### src/rtl/unary_pkg.sv
// Shared types, defaults and the thermometer-encode helper for the unary
// frame driver and its unary-stream decoder.
package unary_pkg;

    localparam int VAL_W_DEF     = 4;
    localparam int FRAME_LEN_DEF = 15;
    localparam int DRAIN_LEN_DEF = 32;
    localparam int SUM_W_DEF     = 6;

    typedef enum logic [1:0] {
        IDLE  = 2'd0,
        SEND  = 2'd1,
        DRAIN = 2'd2,
        RESP  = 2'd3
    } state_t;

    // Leading-ones thermometer code: bit k of the stream for value v.
    function automatic logic therm(input logic [31:0] k, input logic [31:0] v);
        return (k < v);
    endfunction

endpackage

### src/rtl/unary_count_dec.sv
// Saturating 1s counter: decodes a unary stream into a binary count.
// An increment attempted at the maximum count sets a sticky overflow flag.
module unary_count_dec #(
    parameter int W = 6
) (
    input  logic         clk,
    input  logic         rst_n,
    input  logic         clr,
    input  logic         en,
    input  logic         din,
    output logic [W-1:0] count,
    output logic         ovf
);

    always_ff @(posedge clk) begin
        if (!rst_n || clr) begin
            count <= '0;
            ovf   <= 1'b0;
        end else if (en && din) begin
            if (count == '1) begin
                ovf <= 1'b1;
            end else begin
                count <= count + W'(1);
            end
        end
    end

endmodule

### src/rtl/unary_frame_driver.sv
// Serialises two binary operands into unary frames for the serial adder,
// then decodes the adder's unary result back into a binary sum.
module unary_frame_driver
    import unary_pkg::*;
#(
    parameter int VAL_W     = VAL_W_DEF,
    parameter int FRAME_LEN = FRAME_LEN_DEF,
    parameter int DRAIN_LEN = DRAIN_LEN_DEF,
    parameter int SUM_W     = SUM_W_DEF
) (
    input  logic             clk,
    input  logic             rst_n,
    input  logic             in_valid,
    output logic             in_ready,
    input  logic [VAL_W-1:0] a_val,
    input  logic [VAL_W-1:0] b_val,
    output logic             A,
    output logic             B,
    output logic             en,
    output logic             read_or_write,
    input  logic             dout,
    input  logic             C,
    output logic [SUM_W-1:0] sum,
    output logic             sum_ovf,
    output logic             out_valid,
    input  logic             out_ready
);

    localparam int K_MAX = (FRAME_LEN > DRAIN_LEN) ? FRAME_LEN : DRAIN_LEN;
    localparam int K_W   = (K_MAX > 1) ? $clog2(K_MAX) : 1;

    state_t           state;
    logic [K_W-1:0]   k;
    logic [VAL_W-1:0] a_q;
    logic [VAL_W-1:0] b_q;
    logic             c_ovf;
    logic             accept;
    logic             cnt_en;
    logic             cnt_ovf;
    logic [SUM_W-1:0] cnt;

    assign accept = (state == IDLE) && in_valid && in_ready;
    assign cnt_en = (state == DRAIN);

    unary_count_dec #(.W(SUM_W)) u_count (
        .clk   (clk),
        .rst_n (rst_n),
        .clr   (accept),
        .en    (cnt_en),
        .din   (dout),
        .count (cnt),
        .ovf   (cnt_ovf)
    );

    assign sum     = cnt;
    assign sum_ovf = cnt_ovf | c_ovf;

    // k always indexes the cycle whose A/B/en values are currently on the outputs,
    // so each transition precomputes the stream bits for the following cycle.
    always_ff @(posedge clk) begin
        if (!rst_n) begin
            state         <= IDLE;
            k             <= '0;
            a_q           <= '0;
            b_q           <= '0;
            A             <= 1'b0;
            B             <= 1'b0;
            en            <= 1'b0;
            read_or_write <= 1'b0;
            in_ready      <= 1'b1;
            out_valid     <= 1'b0;
            c_ovf         <= 1'b0;
        end else begin
            case (state)
                IDLE: begin
                    if (accept) begin
                        a_q           <= a_val;
                        b_q           <= b_val;
                        k             <= '0;
                        c_ovf         <= 1'b0;
                        A             <= therm(32'd0, 32'(a_val));
                        B             <= therm(32'd0, 32'(b_val));
                        en            <= 1'b1;
                        read_or_write <= 1'b0;
                        in_ready      <= 1'b0;
                        state         <= SEND;
                    end
                end
                SEND: begin
                    if (C) c_ovf <= 1'b1;
                    if (k == K_W'(FRAME_LEN - 1)) begin
                        k             <= '0;
                        A             <= 1'b0;
                        B             <= 1'b0;
                        read_or_write <= 1'b1;
                        state         <= DRAIN;
                    end else begin
                        k <= k + K_W'(1);
                        A <= therm(32'(k) + 32'd1, 32'(a_q));
                        B <= therm(32'(k) + 32'd1, 32'(b_q));
                    end
                end
                DRAIN: begin
                    if (C) c_ovf <= 1'b1;
                    if (k == K_W'(DRAIN_LEN - 1)) begin
                        k             <= '0;
                        en            <= 1'b0;
                        read_or_write <= 1'b0;
                        out_valid     <= 1'b1;
                        state         <= RESP;
                    end else begin
                        k <= k + K_W'(1);
                    end
                end
                RESP: begin
                    if (out_ready) begin
                        out_valid <= 1'b0;
                        in_ready  <= 1'b1;
                        state     <= IDLE;
                    end
                end
                default: state <= IDLE;
            endcase
        end
    end

endmodule

### config.mk
export PLATFORM = asap7
export DESIGN_NAME = unary_frame_driver
export DESIGN_NICKNAME = d
export VERILOG_FILES = /design/src/rtl/unary_pkg.sv /design/src/rtl/unary_count_dec.sv /design/src/rtl/unary_frame_driver.sv
export SDC_FILE = /design/constraint.sdc
export NUM_CORES = 1
export LEC_CHECK = 0
export BUFFER_PORTS_ARGS = -buffer_cell BUFx3_ASAP7_75t_R
export CAP_MARGIN = 30
export CORE_UTILIZATION = 50
export CORNER = BC
export CTS_CLUSTER_SIZE = 25
export DETAILED_ROUTE_END_ITERATION = 10
export PLACE_DENSITY = 0.74
export SETUP_SLACK_MARGIN = 15.0
export SLEW_MARGIN = 5
export SYNTH_ARGS = -nofsm -noshare
export SYNTH_HDL_FRONTEND = slang
export SYNTH_HIERARCHICAL = 1
export SYNTH_MINIMUM_KEEP_SIZE = 0
export SYNTH_SLANG_ARGS = --single-unit
### constraint.sdc
# times in ps, capacitances in fF
create_clock -name clk -period 170 [get_ports clk]
set_input_delay 0 -clock clk [delete_from_list [all_inputs] [get_ports clk]]
set_output_delay 0 -clock clk [all_outputs]
set_load 0.5 [all_outputs]
==> results of run 1 <==
-- registers in the layout (all words and copies together) (netlist names) --
register and count:
u_count/ovf 1, en 1, u_count/count 6, A 1, out_valid 1, k 5
B 1, c_ovf 1, b_q 4, in_ready 1, a_q 4, read_or_write 1
state 2
-- kinds of logic after synthesis --
group                  after synthesis
AND/OR/NAND/NOR                     67
AO/OA/AOI/OAI                       58
buffers and inverters               39
flip-flops                          29
XOR/XNOR                             1
-- synth_stat cells, types with 2 or more instances --
cell      number  share of area [%]
AND2x2         6                2.2
AND3x1         7                2.5
AND4x1         2               0.85
AND4x2         2               0.97
AND5x1         3                1.5
AO21x1        15                5.5
AO21x2         2               0.85
AO22x1         5                2.7
AO32x1         3                1.5
AOI21x1        6                2.9
BUFx2          3               0.91
BUFx3          2               0.73
BUFx6f         5                3.0
DFFHQNx1      29                 35
INVx1         23                4.2
INVx2          4               0.97
NAND2x1       18                6.5
NOR2x1         4                1.5
OA211x2       14                6.8
OA21x2         8                3.4
OR2x2          5                1.8
OR3x1          7                2.5
OR4x1          5                2.1
OR5x1          2               0.97
-- layout make-up --
class / instances / area share [%]
clock buffers: 8 / 2.47
multi-input cells: 126 / 41.4
inverters: 28 / 4.33
repair buffers: 84 / 22.1
flip-flops and latches: 29 / 25.4
well taps: 50 / 4.33
-- stage by stage --
| stage | setup slack (ps) | cells | util, % | total power (W) |
|---|---|---|---|---|
| after floorplan | -3.38 | 194 | - | 0.000389 |
| after global placement | -2.08 | 281 | 61.8 | 0.000420 |
| after detailed placement | -4.53 | 281 | 61.8 | 0.000422 |
| after CTS | 2.72 | 323 | 70.9 | 0.000648 |
| after global routing | -2.42 | 325 | 72.1 | 0.000669 |
| final | 1.54 | 325 | 72.1 | 0.000654 |
-- repair_timing --
item                                   in CTS  in global routing
pin swaps                                  20                 15
gates cloned                                1                  0
setup buffers                              10                  2
hold buffers                               23                  0
resized for setup                          18                  7
setup endpoints to repair                  27                 26
endpoints found under the hold margin      18                  0
-- metal layers --
layer  track usage, %  vias to the layer above  part of all wire (%)  routed length (microns)
M1                  -                      845                     -                        -
M2               17.2                     1159                    36                      195
M3               18.6                      125                    53                      284
M4               3.25                       17                   8.0                       43
M5               2.64                        0                   2.8                       15
M6                  0                        0                     0                        0
M7                  0                        -                     0                        0
-- critical path, cell delays in order, from the launching register on --
cell and delay, ps:
DFFHQNx2 57, INVx4 9, AND2x4 16, AND2x4 13, OA211x2 28, AND4x1 25, AO21x2 13
-- worst max-delay path by stage --
stage | startpoint | to | slack [ps] | cells past startpoint
floorplan | state[1] | u_count/count[3] | -3 | 9
global placement | state[1] | u_count/count[2] | -2 | 6
detailed placement | state[1] | u_count/count[3] | -5 | 6
CTS | state[1] | u_count/count[3] | 3 | 6
global route | state[1] | u_count/count[3] | -2 | 6
finish | state[1] | u_count/count[3] | 2 | 6
-- power by group through the flow --
stage	Clock (W)	Combinational, W	Sequential, W
floorplan	0	0.0000930	0.000296
global placement	0	0.000122	0.000298
detailed placement	0	0.000124	0.000298
CTS	0.000204	0.000154	0.000290
global route	0.000212	0.000165	0.000291
finish	0.000203	0.000160	0.000291
==> results.json, run 1 <==
{
  "status": "finished, final reports clean",
  "grt_pass1_vias": 2040,
  "grt_pass1_wl_microns": 872,
  "insertedDiodeCount": 0,
  "syn_inst": 194,
  "start_util_pct": 51.6,
  "worst_setup_path_end_kind": "flip-flop",
  "post-route-min-period_ps": 168,
  "die_w_microns": 8.94,
  "min-delay-start": "out_ready",
  "rsz0062_at_grt": "yes",
  "critPathKind": "reg -> reg",
  "core_sq_um": 46.7,
  "clock_path_buffers": 2,
  "arrival_ps": 199,
  "synth-main-ff-cell": "DFFHQNx1",
  "rr_worst_depth": 6,
  "synth_comb_area_leader": "compound AO/OA/AOI/OAI gates",
  "regToRegStartpoint": "state[1]",
  "grt_start_max_net_pins": 30,
  "async_flop_share_pct": 0,
  "hpwl_microns": 363,
  "worst_slew_pin_slew_ps": 53.6,
  "peakVddDrop_v": 0.00456,
  "critPathLaunchType": "flip-flop",
  "p_int_w": 0.000475,
  "antenna_left": 0,
  "power.share.clock_pct": 31.1,
  "synthXorXnorAreaFrac_pct": 0.666,
  "regArea_sq_um": 8.53,
  "ctsRootBufferMaster": "BUFx2",
  "clk_pin_slew_ps": 21,
  "syn_to_final_growth_pct": 39.7,
  "ys_types": 38,
  "reg2reg_to": "u_count/count[3]",
  "drv_cap": 0,
  "num_rows": 25,
  "h-tree-depth": 2,
  "power.leakage_nw": 24.6,
  "ys_ff_latch": 29,
  "yosysWarnings": 33,
  "drive_gt1_share_pct": 58.5,
  "comb_power_share_pct": 24.5,
  "drv_slew": 0,
  "setup_viol": 0,
  "max-slew-margin-rel_pct": 83.3,
  "yosysSeqAreaShare_pct": 35.1,
  "pwr-share-seq_pct": 44.5,
  "hold_end": "in_ready",
  "drtIter0Drc": 47,
  "power_density_mw_per_mm2": 19500,
  "clk_latency_ps": 37,
  "synth-simple-area-share_pct": 26.6,
  "synthAdderAreaFrac_pct": 0,
  "netlist_area_sq_um": 24.1,
  "place_area_sq_um": 28.9,
  "finish.instance_area_sq_um": 33.6,
  "multi_input_comb_area_sq_um": 13.9,
  "final_common_cell": "BUFx3",
  "critPathMaxFanout": 5,
  "die_area_sq_um": 79.9,
  "design.portCount": 27,
  "fin_crit_sh_pct": 99.1,
  "cts_tree": "built",
  "avgViaCountPerCell": 6.60,
  "drc_errors": 0,
  "routed_wl_microns": 538,
  "io_buffer_count": 26,
  "nets": 288,
  "route.detailed.wl_per_inst_microns": 1.66,
  "clock_sinks": 29,
  "tns_ps": 0,
  "fillerInstances": 225,
  "required_ps": 201,
  "most-common-layout-cells": "BUFx3, BUFx2, DFFHQNx1",
  "die_h_microns": 8.94,
  "grt-ovfl-total": 0,
  "hold_path_class": "in -> reg",
  "synth_compound_area_share_pct": 27.0,
  "numCtsBuffers": 5,
  "syn_nets": 208,
  "p_sw_w": 0.000179,
  "hold_path_depth": 5,
  "gp_congestion": 0.527,
  "skew_ps": 2.68,
  "final-hold-violation-count": 0,
  "whs_ps": 2.13,
  "syn_avg_cell_area_sq_um": 0.124,
  "num_vias": 2146,
  "p_sw_share_pct": 27.4,
  "r2r_slack_ps": 2,
  "fmax_mhz": 5940,
  "grt_usage_pct": 8.63,
  "dr.pass1.iters": 2
}
(Power assumes the default switching activity.)
==> run 2: changes to the inputs <==
--- a/config.mk
+++ b/config.mk
@@ -7,6 +7,7 @@
 export LEC_CHECK = 0
 export BUFFER_PORTS_ARGS = -buffer_cell BUFx3_ASAP7_75t_R
 export CAP_MARGIN = 30
+export CORE_ASPECT_RATIO = 2
 export CORE_UTILIZATION = 50
 export CORNER = BC
 export CTS_CLUSTER_SIZE = 25
==> results.json, run 2 (synthesis gave the netlist of run 1 again) <==
{
  "status": "finished, final reports clean",
  "wl_m4_microns": 34,
  "largest_reg_flops": 6,
  "core_sq_um": 47.2,
  "drtIter0Drc": 62,
  "drv_slew": 0,
  "finish.instance_area_sq_um": 33.6,
  "fillerInstances": 233,
  "grt-ovfl-total": 0,
  "num_rows": 36,
  "worst_setup_path_end_kind": "flip-flop",
  "gp_congestion": 0.521,
  "numCtsBuffers": 5,
  "worst_slew_pin_slew_ps": 42.6,
  "clock_path_buffers": 2,
  "drv_cap": 0,
  "insertedDiodeCount": 0,
  "drc_errors": 0,
  "wl_m3_microns": 277,
  "reg2reg_to": "u_count/count[3]",
  "clk_latency_ps": 38,
  "hpwl_microns": 347,
  "clk_pin_slew_ps": 23,
  "m2Wirelength_microns": 181,
  "grt_start_max_net_pins": 24,
  "crit_path_start": "state[0]",
  "critPathMaxFanout": 4,
  "slowest_stage": "DFFHQNx2",
  "nets": 288,
  "regToRegStartpoint": "state[0]",
  "top_regs": "u_count/count (6), k (5)",
  "most-common-layout-cells": "BUFx3, BUFx2, DFFHQNx1",
  "crit_top_cell": "INVx4",
  "power.leakage_nw": 23.6,
  "power_w": 0.000673,
  "grt_usage_pct": 7.94,
  "power_density_mw_per_mm2": 20000,
  "regMostFlops": "u_count/count",
  "cp_top_family": "simple AND/OR/NAND/NOR gates",
  "required_ps": 200,
  "setup_viol": 0,
  "route.detailed.wl_per_inst_microns": 1.47,
  "die_h_microns": 11.8,
  "fin_crit_sh_pct": 97.8,
  "avgViaCountPerCell": 5.95,
  "dr.pass1.iters": 4,
  "h-tree-depth": 2,
  "crit_cells": 8,
  "cts_tree": "built",
  "critPathLaunchType": "flip-flop",
  "fmax_mhz": 6020,
  "final-hold-violation-count": 0,
  "io_buffer_count": 26,
  "r2r_slack_ps": 4,
  "routed_wl_microns": 510,
  "place_inst": 300,
  "hold_path_class": "in -> reg",
  "critPathKind": "reg -> reg",
  "rsz0062_at_grt": "yes",
  "num_vias": 2063,
  "syn_to_final_growth_pct": 39.5,
  "peakVddDrop_v": 0.0135,
  "place_area_sq_um": 29.2,
  "clock_sinks": 29,
  "start_util_pct": 51.0,
  "hold_path_depth": 5,
  "die_w_microns": 6.91,
  "critPathBufInv": 3,
  "arrival_ps": 196,
  "endpoint": "u_count/count[3]",
  "rr_worst_depth": 8,
  "skew_ps": 4.02,
  "final_common_cell": "BUFx3",
  "max_stage_delay_ps": 51,
  "antenna_left": 0,
  "max-slew-margin-rel_pct": 86.7,
  "design.portCount": 27,
  "grt_pass1_wl_microns": 849,
  "cp_cell_sequence": "BUFx3 > NAND2x2 > OR2x2 > INVx4 > INVx4 > AND2x4 > AND4x1 > AO21x2",
  "ctsRootBufferMaster": "BUFx2",
  "post-route-min-period_ps": 166,
  "die_area_sq_um": 81.6,
  "drive_gt1_share_pct": 55.3,
  "stdcell_count": 347,
  "grt_pass1_vias": 2033
}
-- run 2: cell types whose count changed in the layout (fill, tap and decap cells not counted), sizes merged --
| cell | delta |
|---|---|
| BUF | -1 |
| INV | +1 |
-- run 2: power breakdown --
group / internal, W / switching (W)
registers: 0.000276 / 0.0000124
logic: 0.0000850 / 0.0000618
clock network: 0.000135 / 0.000103
total: 0.000495 / 0.000177
-- run 2: metal layers --
layer,vias to the layer above,part of all wire (%),track usage [%]
M1,845,-,-
M2,1103,35,15.2
M3,93,54,18.0
M4,22,6.7,2.60
M5,0,3.1,2.60
M6,0,0,0
M7,-,0,0
-- run 2: what timing repair did --
action                                  CTS  global route
hold buffers                             22             0
endpoints found under the setup margin   25            26
pin swaps                                10             7
hold endpoints to repair                 18             0
setup buffers                            11             6
gates resized for setup                   7             3
-- run 2: how the worst min path moves through the flow --
stage | startpoint | end | slack [ps]
6_report | out_ready | in_ready | 1
5_1_grt | out_ready | in_ready | 1
4_1_cts | out_ready | in_ready | 0.06
3_5_place_dp | out_ready | state[1] | 22
3_3_place_gp | out_ready | state[1] | 22
2_1_floorplan | rst_n | u_count/ovf | 9
-- run 2: area by class of cell --
type,count,area [sq um],share of cell area [%]
well taps,72,2.10,6.25
clock buffers,7,0.919,2.74
repair buffers,84,7.14,21.3
multi-input cells,126,13.4,39.8
flip-flops and latches,29,8.53,25.4
clock inverters,1,0.0729,0.217
inverters,28,1.46,4.34
-- run 2: tightest hold or removal path: cells and delay by family --
| kind | cells | cell delay [ps] |
|---|---|---|
| compound gates | 1 | 17 |
| buf+inv | 2 | 23 |
| simple gates | 2 | 13 |
-- run 2: stage by stage --
step                      utilization (%)  hold slack (ps)  setup WS, ps  TNS, ps
after floorplan                         -             9.12         -3.38    -6.34
after global placement               61.9             22.0         -1.05    -2.60
after detailed placement             61.9             22.4         -1.85    -4.70
after CTS                            69.7           0.0606          5.90        0
after global routing                 71.1             1.08       -0.0699  -0.0699
final                                71.1             1.46          3.75        0
==> run 3: changes to the inputs <==
--- a/config.mk
+++ b/config.mk
@@ -12,11 +12,9 @@
 export CORNER = BC
 export CTS_CLUSTER_SIZE = 25
 export DETAILED_ROUTE_END_ITERATION = 10
-export PLACE_DENSITY = 0.74
+export PLACE_DENSITY = 0.75
 export SETUP_SLACK_MARGIN = 15.0
 export SLEW_MARGIN = 5
 export SYNTH_ARGS = -nofsm -noshare
 export SYNTH_HDL_FRONTEND = slang
-export SYNTH_HIERARCHICAL = 1
-export SYNTH_MINIMUM_KEEP_SIZE = 0
 export SYNTH_SLANG_ARGS = --single-unit
==> results.json, run 3 <==
{
  "h-tree-depth": 2,
  "regMostFlops": "u_count.count",
  "required_ps": 204,
  "top_usage_layer": "M3",
  "design.portCount": 27,
  "grt-ovfl-total": 0,
  "insertedDiodeCount": 0,
  "final_util_pct": 71.9,
  "arrival_ps": 201,
  "dr.pass1.iters": 3,
  "critPathLaunchType": "flip-flop",
  "most-common-layout-cells": "BUFx3, DFFHQNx1, BUFx2",
  "whs_ps": 2.94,
  "synth-main-ff-cell": "DFFHQNx1",
  "yosysWarnings": 1,
  "die_h_microns": 11.7,
  "clock_sinks": 29,
  "ys_ff_latch": 29,
  "largest_reg_flops": 6,
  "route.detailed.wl_per_inst_microns": 1.62,
  "async_flop_share_pct": 0,
  "post-route-min-period_ps": 168,
  "critPathKind": "reg -> reg",
  "num_rows": 35,
  "ctsRootBufferMaster": "BUFx2",
  "nets": 275,
  "drive_gt1_share_pct": 55.0,
  "syn_inst": 188,
  "grt_pass1_wl_microns": 877,
  "start_util_pct": 51.9,
  "core_sq_um": 44.9,
  "pwr-share-seq_pct": 49.5,
  "cts_tree": "built",
  "status": "finished, final reports clean",
  "grtUsagem2_pct": 14.0,
  "num_vias": 1948,
  "synth.most_common_cell": "DFFHQNx1",
  "grt_pass1_vias": 2022,
  "netlist_area_sq_um": 23.3,
  "slowest_stage": "DFFHQNx2",
  "grt_start_max_net_pins": 28,
  "numCtsBuffers": 5,
  "p_int_w": 0.000422,
  "yosysTopAreaCellShare_pct": 36.3,
  "power.leakage_nw": 23.0,
  "syn_avg_cell_area_sq_um": 0.124,
  "reg2reg_to": "k[1]",
  "r2r_slack_ps": 2,
  "top_regs": "u_count.count (6), k (5)",
  "fillerInstances": 221,
  "m4_usage_pct": 2.85,
  "final_common_cell": "BUFx3",
  "clk_pin_slew_ps": 22,
  "drc_errors": 0,
  "tns_ps": 0,
  "ys_types": 33,
  "regToRegStartpoint": "state[0]",
  "power_density_mw_per_mm2": 18100,
  "final-hold-violation-count": 0,
  "fin_crit_sh_pct": 98.6,
  "skew_ps": 3.11,
  "die_w_microns": 6.83,
  "min-delay-start": "in_valid",
  "hold_end": "u_count.count[5]",
  "hpwl_microns": 420,
  "grt_usage_pct": 8.85,
  "drv_cap": 0,
  "drtIter0Drc": 20,
  "io_buffer_count": 26,
  "worst_slew_pin_slew_ps": 52.9,
  "pre_cts_ws_ps": -8.94,
  "hold_path_class": "in -> reg",
  "yosysSeqAreaShare_pct": 36.3,
  "syn_to_final_growth_pct": 38.5,
  "use_m3_pct": 22.1,
  "p_sw_w": 0.000163,
  "gp_congestion": 0.529,
  "regArea_sq_um": 8.49,
  "power.share.clock_pct": 26.5,
  "max_stage_delay_ps": 51,
  "comb_power_share_pct": 24.0,
  "clk_latency_ps": 37,
  "routed_wl_microns": 539,
  "critPathMaxFanout": 7,
  "die_area_sq_um": 79.6,
  "synth_top_area_cell": "DFFHQNx1",
  "syn_nets": 202,
  "rsz0062_at_grt": "yes",
  "cp_cell_sequence": "NAND2x1 > OR3x2 > AO21x2 > AO32x1 > AO21x1",
  "hold_path_depth": 3,
  "peakVddDrop_v": 0.00836,
  "timing.final.ws_setup_ps": 2.35,
  "rr_worst_depth": 5,
  "clock_path_buffers": 2,
  "p_sw_share_pct": 27.9,
  "avgViaCountPerCell": 5.87,
  "synth_common_cells": "DFFHQNx1, INVx1, AND2x2, AO21x1, NAND2x1",
  "multi_input_comb_area_sq_um": 13.1,
  "max-slew-margin-rel_pct": 83.5,
  "worst_setup_path_end_kind": "flip-flop",
  "setup_viol": 0,
  "synth_area_leaders": "DFFHQNx1, AND2x2, OA211x2",
  "fmax_mhz": 5960,
  "drv_slew": 0,
  "antenna_left": 0
}
==> run 3: changes by cell type in the layout (fill, tap and decap cells not counted), moves of 5 or more <==
cell	delta
BUFx6f	+6
AOI21x1	-5
AND2x2	+13
BUFx3	-13
NAND2x1	-6
==> run 3: per-stage QoR <==
step / instances / instance area (sq um) / total power, W
6_report: 332 / 32.3 / 0.000585
5_1_grt: 332 / 32.3 / 0.000599
4_1_cts: 330 / 32.0 / 0.000581
3_5_place_dp: 299 / 29.3 / 0.000421
3_3_place_gp: 299 / 29.3 / 0.000418
2_1_floorplan: 188 / 23.8 / 0.000391
==> run 3: logic make-up after synthesis <==
logic type / synth area share (%)
fa+ha+maj: 1.13
buf+inv: 9.12
flops: 36.3
compound gates: 25.1
xor+xnor: 2.13
simple gates: 26.3
==> run 3: area by class of cell <==
| class | instances | share of cell area, % |
|---|---|---|
| Sequential cell | 29 | 26.3 |
| Multi-Input combinational cell | 123 | 40.5 |
| Clock buffer | 7 | 1.71 |
| Timing Repair Buffer | 76 | 21.2 |
| Clock inverter | 1 | 0.226 |
| Tap cell | 70 | 6.32 |
| Inverter | 26 | 3.75 |
==> run 3: repair_timing <==
item / in CTS / in global routing
hold buffers: 20 / 0
setup endpoints to repair: 26 / 24
setup buffers: 3 / 2
pin swaps: 14 / 17
endpoints found under the hold margin: 19 / 0
resized for setup: 9 / 3
==> run 3: routing by layer <==
metal  up-vias  share of wire, %  routed length, microns
M7           -                 0                       0
M6           0                 0                       0
M5           0               2.8                      15
M4          18               5.2                      28
M3          76                63                     338
M2        1051                29                     157
M1         803                 -                       -
==> run 3: worst max-delay path, delay by kind of cell, from the launching register on <==
| family | cells | cell delay (ps) |
|---|---|---|
| AND/OR/NAND/NOR | 2 | 45 |
| flip-flops | 1 | 51 |
| AO/OA/AOI/OAI | 3 | 66 |
==> run 3: power by group through the flow <==
stage / registers (W) / logic (W) / clock network (W)
2_1_floorplan: 0.000295 / 0.0000967 / 0
3_3_place_gp: 0.000298 / 0.000121 / 0
3_5_place_dp: 0.000298 / 0.000122 / 0
4_1_cts: 0.000289 / 0.000136 / 0.000156
5_1_grt: 0.000290 / 0.000146 / 0.000163
6_report: 0.000289 / 0.000141 / 0.000155
==> run 3: worst max-delay path by stage <==
stage                  start          endpoint  slack [ps]  cells after the start
floorplan           state[0]  u_count.count[4]          -5                      6
global placement    state[0]     read_or_write          -3                      6
detailed placement  state[0]     read_or_write          -9                      6
CTS                 state[0]  u_count.count[4]           5                      5
global route        state[0]              k[1]        -0.6                      5
finish              state[0]              k[1]           2                      5
